[src/rtl/semis_sar_pkg.sv]
`default_nettype none
// ============================================================================
// semis_sar_pkg : shared state encoding and defaults for the SAR controller
// Rev 1.0
// ============================================================================
package semis_sar_pkg;

    localparam int DEF_N_BITS        = 8;
    localparam int DEF_SAMPLE_CYCLES = 2;
    localparam int DEF_SETTLE_CYCLES = 3;

    typedef enum logic [2:0] {
        S_IDLE   = 3'd0,
        S_SAMPLE = 3'd1,
        S_SETTLE = 3'd2,
        S_DECIDE = 3'd3,
        S_DONE   = 3'd4
    } sar_state_t;

    // One counter serves both timed phases; it only ever reaches max-1.
    function automatic int sar_cnt_width(input int a, input int b);
        int m;
        m = (a > b) ? a : b;
        return (m > 1) ? $clog2(m) : 1;
    endfunction

endpackage
`default_nettype wire

[src/rtl/semis_sync2.sv]
`default_nettype none
// ============================================================================
// semis_sync2 : two-flop synchronizer, synchronous active-low reset to 0
// Rev 1.0
// ============================================================================
module semis_sync2 (
    input  logic clk,
    input  logic rst_n,
    input  logic i_d,
    output logic o_q
);

    logic r_meta;
    logic r_q;

    always_ff @(posedge clk) begin
        if (!rst_n) begin
            r_meta <= 1'b0;
            r_q    <= 1'b0;
        end else begin
            r_meta <= i_d;
            r_q    <= r_meta;
        end
    end

    assign o_q = r_q;

endmodule
`default_nettype wire

[src/rtl/semis_sar_ctrl.sv]
`default_nettype none
// ============================================================================
// semis_sar_ctrl : successive-approximation ADC controller (track, per-bit
//                  settle/decide, single-cycle done pulse)
// Rev 1.0
// ============================================================================
module semis_sar_ctrl
    import semis_sar_pkg::*;
#(
    parameter int N_BITS        = DEF_N_BITS,
    parameter int SAMPLE_CYCLES = DEF_SAMPLE_CYCLES,
    parameter int SETTLE_CYCLES = DEF_SETTLE_CYCLES
) (
    input  logic              clk,
    input  logic              rst_n,
    input  logic              start,
    input  logic              cmp_in,
    output logic              sample,
    output logic [N_BITS-1:0] dac_code,
    output logic [N_BITS-1:0] result,
    output logic              busy,
    output logic              done
);

    localparam int c_cnt_w = sar_cnt_width(SAMPLE_CYCLES, SETTLE_CYCLES);
    localparam int c_idx_w = $clog2(N_BITS);

    localparam logic [c_cnt_w-1:0] c_sample_last = c_cnt_w'(SAMPLE_CYCLES - 1);
    localparam logic [c_cnt_w-1:0] c_settle_last = c_cnt_w'(SETTLE_CYCLES - 1);
    localparam logic [c_cnt_w-1:0] c_cnt_one     = c_cnt_w'(1);
    localparam logic [c_idx_w-1:0] c_idx_top     = c_idx_w'(N_BITS - 1);
    localparam logic [c_idx_w-1:0] c_idx_one     = c_idx_w'(1);
    localparam logic [N_BITS-1:0]  c_code_one    = N_BITS'(1);
    localparam logic [N_BITS-1:0]  c_code_msb    = c_code_one << (N_BITS - 1);

    sar_state_t          r_state;
    sar_state_t          w_next;
    logic [c_cnt_w-1:0]  r_cnt;
    logic [c_idx_w-1:0]  r_idx;
    logic [N_BITS-1:0]   r_dac;
    logic [N_BITS-1:0]   r_result;
    logic [N_BITS-1:0]   w_bit;
    logic [N_BITS-1:0]   w_kept;
    logic                w_cmp_s;

    semis_sync2 u_cmp_sync (
        .clk   (clk),
        .rst_n (rst_n),
        .i_d   (cmp_in),
        .o_q   (w_cmp_s)
    );

    // Bit under trial and the code with that bit resolved by the comparator.
    assign w_bit  = c_code_one << r_idx;
    assign w_kept = w_cmp_s ? r_dac : (r_dac & ~w_bit);

    always_ff @(posedge clk) begin
        if (!rst_n) begin
            r_state <= S_IDLE;
        end else begin
            r_state <= w_next;
        end
    end

    always_comb begin
        w_next = r_state;
        sample = 1'b0;
        busy   = 1'b0;
        done   = 1'b0;
        case (r_state)
            S_IDLE: begin
                if (start) begin
                    w_next = S_SAMPLE;
                end
            end
            S_SAMPLE: begin
                sample = 1'b1;
                busy   = 1'b1;
                if (r_cnt == c_sample_last) begin
                    w_next = S_SETTLE;
                end
            end
            S_SETTLE: begin
                busy = 1'b1;
                if (r_cnt == c_settle_last) begin
                    w_next = S_DECIDE;
                end
            end
            S_DECIDE: begin
                busy   = 1'b1;
                w_next = (r_idx == '0) ? S_DONE : S_SETTLE;
            end
            S_DONE: begin
                done   = 1'b1;
                w_next = S_IDLE;
            end
            default: begin
                w_next = S_IDLE;
            end
        endcase
    end

    always_ff @(posedge clk) begin
        if (!rst_n) begin
            r_cnt    <= '0;
            r_idx    <= '0;
            r_dac    <= '0;
            r_result <= '0;
        end else begin
            case (r_state)
                S_IDLE: begin
                    r_cnt <= '0;
                    r_dac <= '0;
                end
                S_SAMPLE: begin
                    if (r_cnt == c_sample_last) begin
                        r_cnt <= '0;
                        r_idx <= c_idx_top;
                        r_dac <= c_code_msb;
                    end else begin
                        r_cnt <= r_cnt + c_cnt_one;
                    end
                end
                S_SETTLE: begin
                    if (r_cnt == c_settle_last) begin
                        r_cnt <= '0;
                    end else begin
                        r_cnt <= r_cnt + c_cnt_one;
                    end
                end
                S_DECIDE: begin
                    if (r_idx != '0) begin
                        r_dac <= w_kept | (w_bit >> 1);
                        r_idx <= r_idx - c_idx_one;
                    end else begin
                        r_dac    <= w_kept;
                        r_result <= w_kept;
                    end
                end
                S_DONE: begin
                    // Final code stays on the DAC for the DONE cycle only.
                    r_dac <= '0;
                end
                default: begin
                    r_cnt <= '0;
                end
            endcase
        end
    end

    assign dac_code = r_dac;
    assign result   = r_result;

endmodule
`default_nettype wire

[config.mk]
export PLATFORM = ihp-sg13g2
export DESIGN_NAME = semis_sar_ctrl
export DESIGN_NICKNAME = d
export VERILOG_FILES = /design/src/rtl/semis_sar_pkg.sv /design/src/rtl/semis_sync2.sv /design/src/rtl/semis_sar_ctrl.sv
export SDC_FILE = /design/constraint.sdc
export NUM_CORES = 1
export LEC_CHECK = 0
export ABC_AREA = 0
export BUFFER_PORTS_ARGS = -buffer_cell sg13g2_buf_2
export CAP_MARGIN = 5
export CORE_MARGIN = 30
export CORE_UTILIZATION = 45
export DETAILED_ROUTE_END_ITERATION = 16
export PLACE_DENSITY_LB_ADDON = 0.08
export RECOVER_POWER = 50
export SLEW_MARGIN = 25
export SYNTH_ARGS = -nofsm -noshare
export SYNTH_HDL_FRONTEND = slang
export SYNTH_SLANG_ARGS = --single-unit
[constraint.sdc]
create_clock -name clk -period 1.1 [get_ports clk]
set_clock_uncertainty 0.1 [all_clocks]
set_input_delay 0.22 -clock clk [delete_from_list [all_inputs] [get_ports clk]]
set_output_delay 0.22 -clock clk [all_outputs]
set_load 0.03 [all_outputs]
[ihp-sg13g2_excerpts/config.mk]
# Excerpt of ihp-sg13g2/config.mk
# The design's config.mk overrides what is set with ?=.
export DONT_USE_CELLS += \
sg13g2_lgcp_1 \
sg13g2_sighold \
sg13g2_slgcp_1 \
sg13g2_dfrbp_2
export CORE_MARGIN ?= 17.5
export PLACE_DENSITY ?= 0.65
export MIN_ROUTING_LAYER    ?= Metal2
export MAX_ROUTING_LAYER    ?= Metal5
[ihp-sg13g2_excerpts/tech.lef]
# Excerpt of ihp-sg13g2/lef/sg13g2_tech.lef
LAYER Metal2
  TYPE ROUTING ;
  DIRECTION VERTICAL ;
  PITCH 0.48 ;
  WIDTH 0.20 ;
END Metal2
LAYER Metal3
  TYPE ROUTING ;
  DIRECTION HORIZONTAL ;
  PITCH 0.42 ;
  WIDTH 0.20 ;
END Metal3
LAYER Metal4
  TYPE ROUTING ;
  DIRECTION VERTICAL ;
  PITCH 0.48 ;
  WIDTH 0.20 ;
END Metal4
LAYER Metal5
  TYPE ROUTING ;
  DIRECTION HORIZONTAL ;
  PITCH 0.42 ;
  WIDTH 0.20 ;
END Metal5
# Excerpt of ihp-sg13g2/lef/sg13g2_stdcell.lef
SITE CoreSite
  CLASS CORE ;
  SIZE 0.48 BY 3.78 ;
END CoreSite
[ihp-sg13g2_excerpts/setRC.tcl]
# Excerpt of ihp-sg13g2/setRC.tcl
# kohm/um and pF/um, for estimates until the routed wires are extracted.
set_layer_rc -layer Metal2 -resistance 2.53519E-03 -capacitance 1.69121E-04
set_layer_rc -layer Metal3 -resistance 1.54329E-03 -capacitance 1.82832E-04
set_layer_rc -layer Metal4 -resistance 6.31424E-04 -capacitance 1.66454E-04
set_layer_rc -layer Metal5 -resistance 6.84051E-04 -capacitance 8.57431E-05
set_wire_rc -signal -resistance 2.07259E-03 -capacitance 1.73072E-04
set_wire_rc -clock -resistance 2.48603E-03 -capacitance 1.44812E-04
[ihp-sg13g2_excerpts/cells.lib]
/* An excerpt, not the whole library; the values are those that the flow read. It holds, for a
   selection of cell families, the type with the most total area after synthesis of run 1. It also
   covers part of the worst setup path after layout of run 1. Delay tables are given for some arcs
   of that path, cut to the rows and columns near its slews and loads. Further tables are examples,
   with their first few index points only. Other cells, attributes and tables are omitted. */
/* ihp-sg13g2/lib/sg13g2_stdcell_typ_1p20V_25C.lib */
library (sg13g2_stdcell_typ_1p20V_25C) {
  delay_model : table_lookup;
  capacitive_load_unit (1,pf);
  leakage_power_unit : "1pW";
  time_unit : "1ns";
  voltage_unit : "1V";
  nom_temperature : 25;
  nom_voltage : 1.2;
  operating_conditions (sg13g2_stdcell_typ_1p20V_25C) {
    process : 1;
    temperature : 25;
    voltage : 1.2;
  }
  power_lut_template (POWER_7x7ds1) {
    variable_1 : input_transition_time;
    variable_2 : total_output_net_capacitance;
  }
  lu_table_template (TIMING_DELAY_7x7ds1) {
    variable_1 : input_net_transition;
    variable_2 : total_output_net_capacitance;
  }
  power_lut_template (passive_POWER_7x1ds1) {
    variable_1 : input_transition_time;
  }
  cell (sg13g2_a21oi_1) {
    area : 9.072;
    cell_leakage_power : 114.477;
    pin (Y) {
      direction : "output";
      function : "!((A1*A2)+B1)";
    }
    pin (A1) {
      direction : "input";
      capacitance : 0.00301392;
    }
    pin (A2) {
      direction : "input";
      capacitance : 0.00304949;
    }
    pin (B1) {
      direction : "input";
      capacitance : 0.00287829;
    }
  }
  cell (sg13g2_a21oi_2) {
    area : 14.5152;
    pin (Y) {
      direction : "output";
      function : "!((A1*A2)+B1)";
      timing () {
        related_pin : "A1";
        timing_sense : negative_unate;
        timing_type : combinational;
        cell_fall (TIMING_DELAY_7x7ds1) {
          index_1 ("0.0186, 0.0966");
          index_2 ("0.001, 0.0468, 0.078");
          values ( \
            "0.0360945, 0.133629, 0.197825", \
            "0.0637239, 0.17566, 0.240317" \
          );
        }
      }
    }
    pin (A1) {
      direction : "input";
      capacitance : 0.00581304;
    }
    pin (A2) {
      direction : "input";
      capacitance : 0.00608028;
    }
    pin (B1) {
      direction : "input";
      capacitance : 0.00564011;
    }
  }
  cell (sg13g2_buf_8) {
    area : 23.5872;
    pin (X) {
      direction : "output";
      function : "A";
      timing () {
        related_pin : "A";
        timing_sense : positive_unate;
        timing_type : combinational;
        cell_rise (TIMING_DELAY_7x7ds1) {
          index_1 ("0.0966, 0.174, 0.3294");
          index_2 ("0.001, 0.1872, 0.312");
          values ( \
            "0.0936785, 0.167695, 0.211413", \
            "0.118276, 0.194256, 0.23788", \
            "0.153844, 0.234287, 0.277558" \
          );
        }
      }
    }
    pin (A) {
      direction : "input";
      capacitance : 0.00856578;
    }
  }
  cell (sg13g2_dfrbpq_1) {
    area : 48.9888;
    cell_leakage_power : 510.516;
    pin (Q) {
      direction : "output";
      function : "IQ";
      timing () {
        related_pin : "CLK";
        timing_sense : non_unate;
        timing_type : rising_edge;
        cell_fall (TIMING_DELAY_7x7ds1) {
          index_1 ("0.0186, 0.0966, 0.174");
          index_2 ("0.001, 0.0234");
          values ( \
            "0.154285, 0.209118", \
            "0.191894, 0.246853", \
            "0.217177, 0.272107" \
          );
        }
      }
    }
    pin (CLK) {
      direction : "input";
      capacitance : 0.00276968;
      internal_power () {
        rise_power (passive_POWER_7x1ds1) {
          index_1 ("0.0186, 0.0966");
          values ( \
            "0.0110468, 0.0106605" \
          );
        }
      }
    }
    pin (D) {
      direction : "input";
      capacitance : 0.00141962;
    }
    pin (RESET_B) {
      direction : "input";
      capacitance : 0.00508666;
    }
    ff (IQ,IQN) {
      clear : "RESET_B'";
      clocked_on : "CLK";
      next_state : "D";
    }
  }
  cell (sg13g2_nand2b_1) {
    area : 9.072;
    cell_leakage_power : 128.618;
    pin (Y) {
      direction : "output";
      function : "!(!A_N*B)";
      timing () {
        related_pin : "A_N";
        timing_sense : positive_unate;
        timing_type : combinational;
        cell_rise (TIMING_DELAY_7x7ds1) {
          index_1 ("0.0186, 0.0966, 0.174");
          index_2 ("0.001, 0.0234");
          values ( \
            "0.0520899, 0.117563", \
            "0.0854411, 0.151485", \
            "0.106475, 0.173123" \
          );
        }
      }
    }
    pin (A_N) {
      direction : "input";
      capacitance : 0.00224218;
    }
    pin (B) {
      direction : "input";
      capacitance : 0.00302537;
    }
  }
  cell (sg13g2_nor2_1) {
    area : 7.2576;
    cell_leakage_power : 82.9235;
    pin (Y) {
      direction : "output";
      function : "!(A+B)";
    }
    pin (A) {
      direction : "input";
      capacitance : 0.00304068;
    }
    pin (B) {
      direction : "input";
      capacitance : 0.00291906;
    }
  }
  cell (sg13g2_o21ai_1) {
    area : 9.072;
    cell_leakage_power : 126.64;
    pin (Y) {
      direction : "output";
      function : "!((A1+A2)*B1)";
      internal_power () {
        related_pin : "B1";
        rise_power (POWER_7x7ds1) {
          index_1 ("0.0186, 0.0966, 0.174");
          index_2 ("0.001, 0.0234, 0.039");
          values ( \
            "0.00172614, 0.00224959, 0.00224182", \
            "0.00156982, 0.00200902, 0.00204874", \
            "0.00172095, 0.00186158, 0.00200056" \
          );
        }
      }
    }
    pin (A1) {
      direction : "input";
      capacitance : 0.00337155;
    }
    pin (A2) {
      direction : "input";
      capacitance : 0.0033406;
    }
    pin (B1) {
      direction : "input";
      capacitance : 0.00320963;
    }
  }
}
### Cells and area after synthesis of run 1, for the excerpt's cell types

Cells by type
* dfrbpq_1: number 26, area 1273.7 um2
* o21ai_1: number 16, area 145.2 um2
* a21oi_1: number 15, area 136.1 um2
* nand2b_1: number 12, area 108.9 um2
* nor2_1: number 10, area 72.6 um2
* buf_8: number 1, area 23.6 um2
* types not in the excerpt (18): number 80, area 723.7 um2
* all cells: number 160, area 2483.7 um2

### Slew, load and delay along the final worst setup path of run 1

Extracted parasitics: loads include the wires, and delays are computed at the effective capacitance, not at the whole load.

* kind: reg2reg
* launch clock arrival: 0.1978 ns

Arc by arc
* dfrbpq_1: arc CLK->Q, edge in and out rise->fall, input wire delay 0.0000 ns, input slew 0.0494 ns, load capacitance 0.0103 pF, cell delay 0.1918 ns, output arrival 0.3896 ns
* or2_1: arc A->X, edge in and out fall->fall, input wire delay 0.0002 ns, input slew 0.0402 ns, load capacitance 0.0165 pF, cell delay 0.1455 ns, output arrival 0.5352 ns
* nor4_2: arc C->Y, edge in and out fall->rise, input wire delay 0.0004 ns, input slew 0.0671 ns, load capacitance 0.0144 pF, cell delay 0.1872 ns, output arrival 0.7228 ns
* buf_8: arc A->X, edge in and out rise->rise, input wire delay 0.0002 ns, input slew 0.1781 ns, load capacitance 0.0589 pF, cell delay 0.1422 ns, output arrival 0.8652 ns
* buf_2: arc A->X, edge in and out rise->rise, input wire delay 0.0008 ns, input slew 0.0470 ns, load capacitance 0.0134 pF, cell delay 0.0887 ns, output arrival 0.9548 ns
* nand2b_1: arc A_N->Y, edge in and out rise->rise, input wire delay 0.0002 ns, input slew 0.0386 ns, load capacitance 0.0074 pF, cell delay 0.0793 ns, output arrival 1.0342 ns
* a21oi_2: arc A1->Y, edge in and out rise->fall, input wire delay 0.0000 ns, input slew 0.0444 ns, load capacitance 0.0030 pF, cell delay 0.0497 ns, output arrival 1.0840 ns

* arrival: 1.0840 ns
* data required time: 1.0836 ns
* slack: -0.0004 ns

==> results of run 1 <==
==> how the worst max path moves through the flow <==
stage / start / to / depth (start not counted)
6_report: r_idx[1] / result[1] / 6
5_1_grt: r_idx[1] / result[3] / 6
4_1_cts: r_state[2] / dac_code[1] / 6
3_5_place_dp: r_idx[0] / result[5] / 6
3_3_place_gp: r_state[0] / dac_code[1] / 5
2_1_floorplan: r_idx[1] / result[0] / 5
==> layout by cell type, fill, tap and decap left out, drive strengths merged, types with 7 or more instances in the layout <==
cell / count
nand2: 14
nor2: 10
tiehi: 26
a21oi: 15
and2: 7
dfrbpq: 26
inv: 15
nand2b: 13
buf: 66
o21ai: 16
==> routing by layer <==
metal | GRT usage | vias to the layer above | wire length, um
Metal1 | - | 707 | -
Metal2 | 0.09309 | 584 | 2621
Metal3 | 0.06786 | 48 | 2304
Metal4 | 0 | 0 | 189
Metal5 | 0 | - | 0
==> power groups by stage <==
stage          combinational, W  sequential [W]  clock [W]
6_report               0.000227         0.00132   0.000375
5_1_grt                0.000249         0.00132   0.000429
4_1_cts                0.000204         0.00131   0.000394
3_5_place_dp           0.000185         0.00133          0
3_3_place_gp           0.000179         0.00133          0
2_1_floorplan          0.000122         0.00133          0
==> logic make-up after synthesis <==
group	after synthesis
flip-flops	26
multiplexers	2
AND/OR/NAND/NOR	71
AO/OA/AOI/OAI	39
buffers and inverters	21
other	1
==> metrics by stage <==
stage	util	total power, W	cell area (sq um)	worst slack [ns]	hold slack, ns
finish	0.6333	0.001919	3362	-0.0004082	0.07403
global route	0.6333	0.001994	3362	-0.07621	0.05372
CTS	0.6039	0.001913	3206	0.0004745	0.06615
detailed placement	0.5718	0.001517	3035	0.01838	0.1577
global placement	0.5718	0.001511	3035	0.02471	0.1572
floorplan	-	0.001455	2665	0.002122	0.1486
==> repair_timing <==
item | 4_1_cts | 5_1_grt
pin swaps | 2 | 9
endpoints found under the setup margin | 4 | 23
setup buffers | 4 | 6
resized for setup | 10 | 27
==> state kept, by name, indices dropped and copies added, names as in the netlist <==
signal,cells
dac_code,8
r_cnt,2
r_idx,3
r_state,3
result,8
u_cmp_sync.o_q,1
u_cmp_sync.r_meta,1
==> critical path: stages, from the launching register on <==
cell,delay [ns]
dfrbpq_1,0.19
or2_1,0.15
nor4_2,0.19
buf_8,0.14
buf_2,0.09
nand2b_1,0.08
a21oi_2,0.05
==> area by class of cell <==
cell class                 count  area (sq um)
clock buffer                   5         72.58
sequential                    26          1277
multi-input combinational    112          1116
clock inverter                 2         10.89
inverter                      13         70.76
timing repair buffer          61         626.0
tie                           26         188.7
fill                         300          1947
==> insert_results.sql, run 1 <==
INSERT INTO impl_metrics (metric_group, metric, value, unit) VALUES
('finish', 'finalNetCount', '249', ''),
('floorplanning', 'fp.coreArea', '5309', 'sq um'),
('run', 'max-cap-violations', '0', ''),
('min_path', 'min_delay_endpoint', 'u_cmp_sync.r_meta', ''),
('critical_path', 'crit_required', '1.08', 'ns'),
('timing', 'post-route-worst-setup-slack', '-0.0004082', 'ns'),
('timing', 'fanout_violations', '0', ''),
('synthesis', 'seq_area_frac_synth', '0.5128', ''),
('global_routing', 'first_pass_grt_wire_length', '7999', 'um'),
('synthesis', 'yosys_warnings', '1', ''),
('synthesis', 'yosys.cell_count.top_type', 'dfrbpq_1', ''),
('global_routing', 'total_routing_resource_utilization_after_global_routing', '0.03958', ''),
('floorplanning', 'initial_core_util', '0.4679', ''),
('global_routing', 'initial_antenna_violation_count', '0', ''),
('pwr', 'intPower', '0.001578', 'W'),
('route', 'drc', '0', ''),
('timing', 'rsz0062_at_grt', 'yes', ''),
('synthesis', 'mux_contribution_to_synthesized_area', '0.01461', ''),
('finish', 'final_cell_count_no_fill', '245', ''),
('synthesis', 'combinational_family_with_the_most_area_after_synthesis', 'simple AND/OR/NAND/NOR gates', ''),
('timing', 'final_number_of_max_transition_violations', '0', ''),
('placement', 'numPortBuffers', '22', ''),
('timing', 'hold_viol', '0', ''),
('cts', 'cts_made_buffers', '5', ''),
('global_routing', 'grt_overflow_total', '0', ''),
('min_path', 'hold_path_startpoint', 'cmp_in', ''),
('route', 'vias_per_cell', '5.465', ''),
('cts', 'cts-root-to-sink-buffers', '2', ''),
('critical_path', 'r2r_setup_slack', '-0.0004', 'ns'),
('cts', 'tritoncts_num_sinks', '26', ''),
('outcome', 'outcome', 'finished with violations', ''),
('pwr', 'power.density_cell_area', '570.6', 'nW/um^2'),
('global_routing', 'first_global_vias', '1338', ''),
('critical_path', 'endpoint_kind', 'flop', ''),
('min_path', 'hold_path.class', 'primary input to flop', ''),
('cts', 'clock-root-buffer', 'buf_4', ''),
('pwr', 'p_seq_frac', '0.686', ''),
('critical_path', 'timing.critical_path.arrival', '1.08', 'ns'),
('route', 'detailedRoute.firstIterationViolations', '97', ''),
('timing', 'final-setup-viol-count', '1', ''),
('floorplanning', 'placement_rows', '19', ''),
('outcome', 'failed_checks', 'negative setup slack', ''),
('synthesis', 'synthDistinctLibCells', '24', ''),
('critical_path', 'timing.rr.end', 'result[1]', ''),
('route', 'final_antenna_net_count', '0', ''),
('timing', 'final_critical_path_time_including_i_o_delays_and_setup', '1.100', 'ns'),
('critical_path', 'ws_path_type', 'flop to flop', ''),
('cts', 'clk_pin_slew', '0.05', 'ns'),
('synthesis', 'synthesis.area_per_instance', '15.52', 'sq um'),
('cts', 'clock_tree_from_tritoncts', 'built', ''),
('timing', 'totalNegativeSetupSlack', '-0.0004082', 'ns'),
('synthesis', 'post_synth_main_area_contributors', 'dfrbpq_1 (51%), o21ai_1 (5.8%), a21oi_1 (5.5%)', ''),
('floorplanning', 'die_area', '18040', 'sq um'),
('synthesis', 'synth_area_leader_cell', 'dfrbpq_1', ''),
('synthesis', 'synth-main-ff-cell', 'dfrbpq_1', ''),
('critical_path', 'critical_path_peak_fanout', '8', ''),
('finish', 'final_layout_size_suffix_gt1_frac', '0.2082', ''),
('floorplanning', 'die_h', '134.3', 'um'),
('pwr', 'max-vdd-ir-drop', '0.004944', 'V'),
('cts', 'holdBufCountCts', '0', ''),
('synthesis', 'synth_simple_gate_area_frac', '0.2579', ''),
('floorplanning', 'tap_cells', '0', ''),
('placement', 'gp_routability_congestion', '0.4835', ''),
('timing', 'peak_clock_frequency_supported_by_timing', '908.8', 'MHz'),
('synthesis', 'combined_area_of_all_synthesized_cells', '2484', 'sq um'),
('pwr', 'power_switching_share', '0.1774', ''),
('placement', 'dp.cells', '228', ''),
('timing', 'final_worst_path_cycle_share', '1.000', ''),
('route', 'first_pass_iters', '4', ''),
('global_routing', 'grt_max_degree', '9', ''),
('route', 'routed_len_inst', '20.88', 'um');
No activity file was read; power rests on OpenSTA's default activity.
==> inputs of run 2 (changes only) <==
CORE_UTILIZATION = 32   (was 45)
==> run 2 against run 1 <==
The flow still finishes with violations (negative setup slack); worst setup slack worse by 0.0088 ns; largest cell class unchanged; non-clock buffer count down 4; largest power group unchanged; maximum frequency down 0.79%; sequential share of layout area up 1.2 points; global-route usage down 0.80 points; combinational power down 10%; via count down 5.6%; register-to-register slack about the same.
==> insert_results.sql, run 2 (synthesis results as in run 1) <==
INSERT INTO impl_metrics (metric_group, metric, value, unit) VALUES
('floorplanning', 'die_h', '148.1', 'um'),
('outcome', 'failed_checks', 'negative setup slack', ''),
('timing', 'post-route-worst-setup-slack', '-0.009215', 'ns'),
('pwr', 'leakage_power_figure', '282.4', 'nW'),
('critical_path', 'ws_path_type', 'flop to flop', ''),
('placement', 'placed_area', '3010', 'sq um'),
('cts', 'cts_made_buffers', '5', ''),
('finish', 'flow.area_growth_from_synthesis', '31.26', '%'),
('finish', 'layout.cells.most_common', 'buf_1', ''),
('critical_path', 'crit_path_start', 'r_state[2]', ''),
('finish', 'antenna_cells_inserted', '0', ''),
('route', 'routed_metal4_length', '66', 'um'),
('critical_path', 'critical_path_peak_fanout', '8', ''),
('finish', 'stdcell_area', '3260', 'sq um'),
('global_routing', 'total_routing_resource_utilization_after_global_routing', '0.03162', ''),
('critical_path', 'r2r_setup_slack', '-0.009', 'ns'),
('min_path', 'hold_path.class', 'primary input to flop', ''),
('finish', 'most_used_cells_in_the_layout_excluding_fill_and_tap_cells', 'buf_1 (38), tiehi (26), dfrbpq_1 (23)', ''),
('cts', 'clk_pin_slew', '0.05', 'ns'),
('placement', 'detailedPlace.worstSlack', '-0.02707', 'ns'),
('critical_path', 'reg2reg_start', 'r_state[2]', ''),
('floorplanning', 'initial_core_util', '0.3253', ''),
('floorplanning', 'placement_rows', '23', ''),
('placement', 'gp_routability_congestion', '0.4720', ''),
('route', 'detailedRoute.firstIterationViolations', '42', ''),
('global_routing', 'grt_max_degree', '9', ''),
('timing', 'peak_clock_frequency_supported_by_timing', '901.5', 'MHz'),
('cts', 'insertion_delay', '0.20', 'ns'),
('timing', 'tightestPinTransition', '0.2157', 'ns'),
('placement', 'dp.final_hpwl', '3936', 'um'),
('floorplanning', 'num_io_pins', '23', ''),
('cts', 'clock-root-buffer', 'buf_4', ''),
('route', 'detailroute.via_count', '1264', ''),
('route', 'metal3_length', '2294', 'um'),
('timing', 'rsz0062_at_grt', 'yes', ''),
('floorplanning', 'die_w', '148.1', 'um'),
('route', 'final_antenna_net_count', '0', ''),
('pwr', 'max-vdd-ir-drop', '0.002264', 'V'),
('cts', 'tritoncts_num_sinks', '26', ''),
('floorplanning', 'tap_cells', '0', ''),
('run', 'max-cap-violations', '0', ''),
('timing', 'hold_viol', '0', ''),
('cts', 'clock_tree_from_tritoncts', 'built', ''),
('timing', 'final-setup-viol-count', '1', ''),
('critical_path', 'worst_setup_path_endpoint', 'result[7]', ''),
('global_routing', 'first_global_vias', '1290', ''),
('finish', 'final_layout_size_suffix_gt1_frac', '0.1535', ''),
('floorplanning', 'die_area', '21940', 'sq um'),
('route', 'metal2_wl', '2676', 'um'),
('finish', 'finalNetCount', '245', ''),
('critical_path', 'endpoint_kind', 'flop', ''),
('cts', 'cts-root-to-sink-buffers', '2', ''),
('route', 'vias_per_cell', '5.245', ''),
('timing', 'final_critical_path_time_including_i_o_delays_and_setup', '1.109', 'ns'),
('timing', 'max_slew_margin', '0.9140', ''),
('critical_path', 'timing.rr.end', 'result[7]', ''),
('placement', 'numPortBuffers', '22', ''),
('critical_path', 'timing.critical_path.arrival', '1.08', 'ns'),
('route', 'drc', '0', ''),
('critical_path', 'cp_launch_type', 'flop', ''),
('global_routing', 'first_pass_grt_wire_length', '7740', 'um'),
('floorplanning', 'fp.coreArea', '7637', 'sq um'),
('global_routing', 'grt_overflow_total', '0', ''),
('route', 'first_pass_iters', '4', ''),
('timing', 'final_number_of_max_transition_violations', '0', ''),
('outcome', 'outcome', 'finished with violations', ''),
('route', 'routed_len_inst', '20.90', 'um'),
('timing', 'final_worst_path_cycle_share', '1.008', ''),
('route', 'route.final.wire_length', '5037', 'um'),
('timing', 'fanout_violations', '0', ''),
('critical_path', 'timing.reg2reg.worst_path_depth', '7', ''),
('pwr', 'power.density_cell_area', '585.0', 'nW/um^2'),
('global_routing', 'initial_antenna_violation_count', '0', ''),
('critical_path', 'crit_required', '1.07', 'ns'),
('cts', 'cts_htree_levels', '2', '');
## run 2: critical path, stage by stage, from the launching register on
cell and delay (ns):
dfrbpq_2 0.20, nand2b_2 0.12, buf_4 0.09, nor4_2 0.13, buf_8 0.13, buf_16 0.07, nand3_1 0.07, a21oi_1 0.07
## run 2: what timing repair did
action / in CTS / in global routing
gates cloned: 0 / 0
endpoints found under the setup margin: 6 / 21
hold endpoints to repair: 0 / 0
gates resized for setup: 7 / 12
setup buffers: 3 / 6
pin swaps: 1 / 13
hold buffers: 0 / 0
## run 2: final cells by class
type | count | area [sq um]
fillers | 498 | 4376
flip-flops and latches | 26 | 1279
multi-input cells | 112 | 1085
repair buffers | 57 | 553.4
tie cells | 26 | 188.7
clock buffers | 5 | 72.58
inverters | 13 | 70.76
clock inverters | 2 | 10.89
## run 2: metrics by stage
step                      cells  hold slack (ns)  setup TNS (ns)    util  power (W)
after global placement      225           0.1523        -0.08728  0.3942   0.001513
after global routing        241          0.04979         -0.6465  0.4269   0.001984
after detailed placement    225           0.1519        -0.02707  0.3942   0.001513
after floorplan             185           0.1486               0       -   0.001455
after CTS                   235          0.06033        -0.08962  0.4160   0.001915
final                       241          0.07065       -0.009215  0.4269   0.001908
## run 2: power by group
| part | internal, W | switching [W] | total, W |
|---|---|---|---|
| sequential | 0.00130 | 0.0000127 | 0.00132 |
| clock | 0.000174 | 0.000212 | 0.000386 |
| combinational | 0.0000858 | 0.000118 | 0.000204 |
| total | 0.00156 | 0.000343 | 0.00191 |
## run 2: worst min-delay path by stage
stage / depth (start not counted) / slack (ns) / to / start
detailed placement: 1 / 0.15 / u_cmp_sync.o_q / u_cmp_sync.r_meta
global placement: 1 / 0.15 / u_cmp_sync.o_q / u_cmp_sync.r_meta
CTS: 2 / 0.06 / u_cmp_sync.r_meta / cmp_in
global route: 2 / 0.05 / u_cmp_sync.r_meta / cmp_in
finish: 2 / 0.07 / u_cmp_sync.r_meta / cmp_in
floorplan: 1 / 0.15 / u_cmp_sync.o_q / u_cmp_sync.r_meta
## run 2: routing by layer
metal	global-route usage	part of all wire	up-vias
Metal1	-	-	699
Metal2	0.07602	0.53	553
Metal3	0.05292	0.46	12
Metal4	0	0.013	0
Metal5	0	0	-
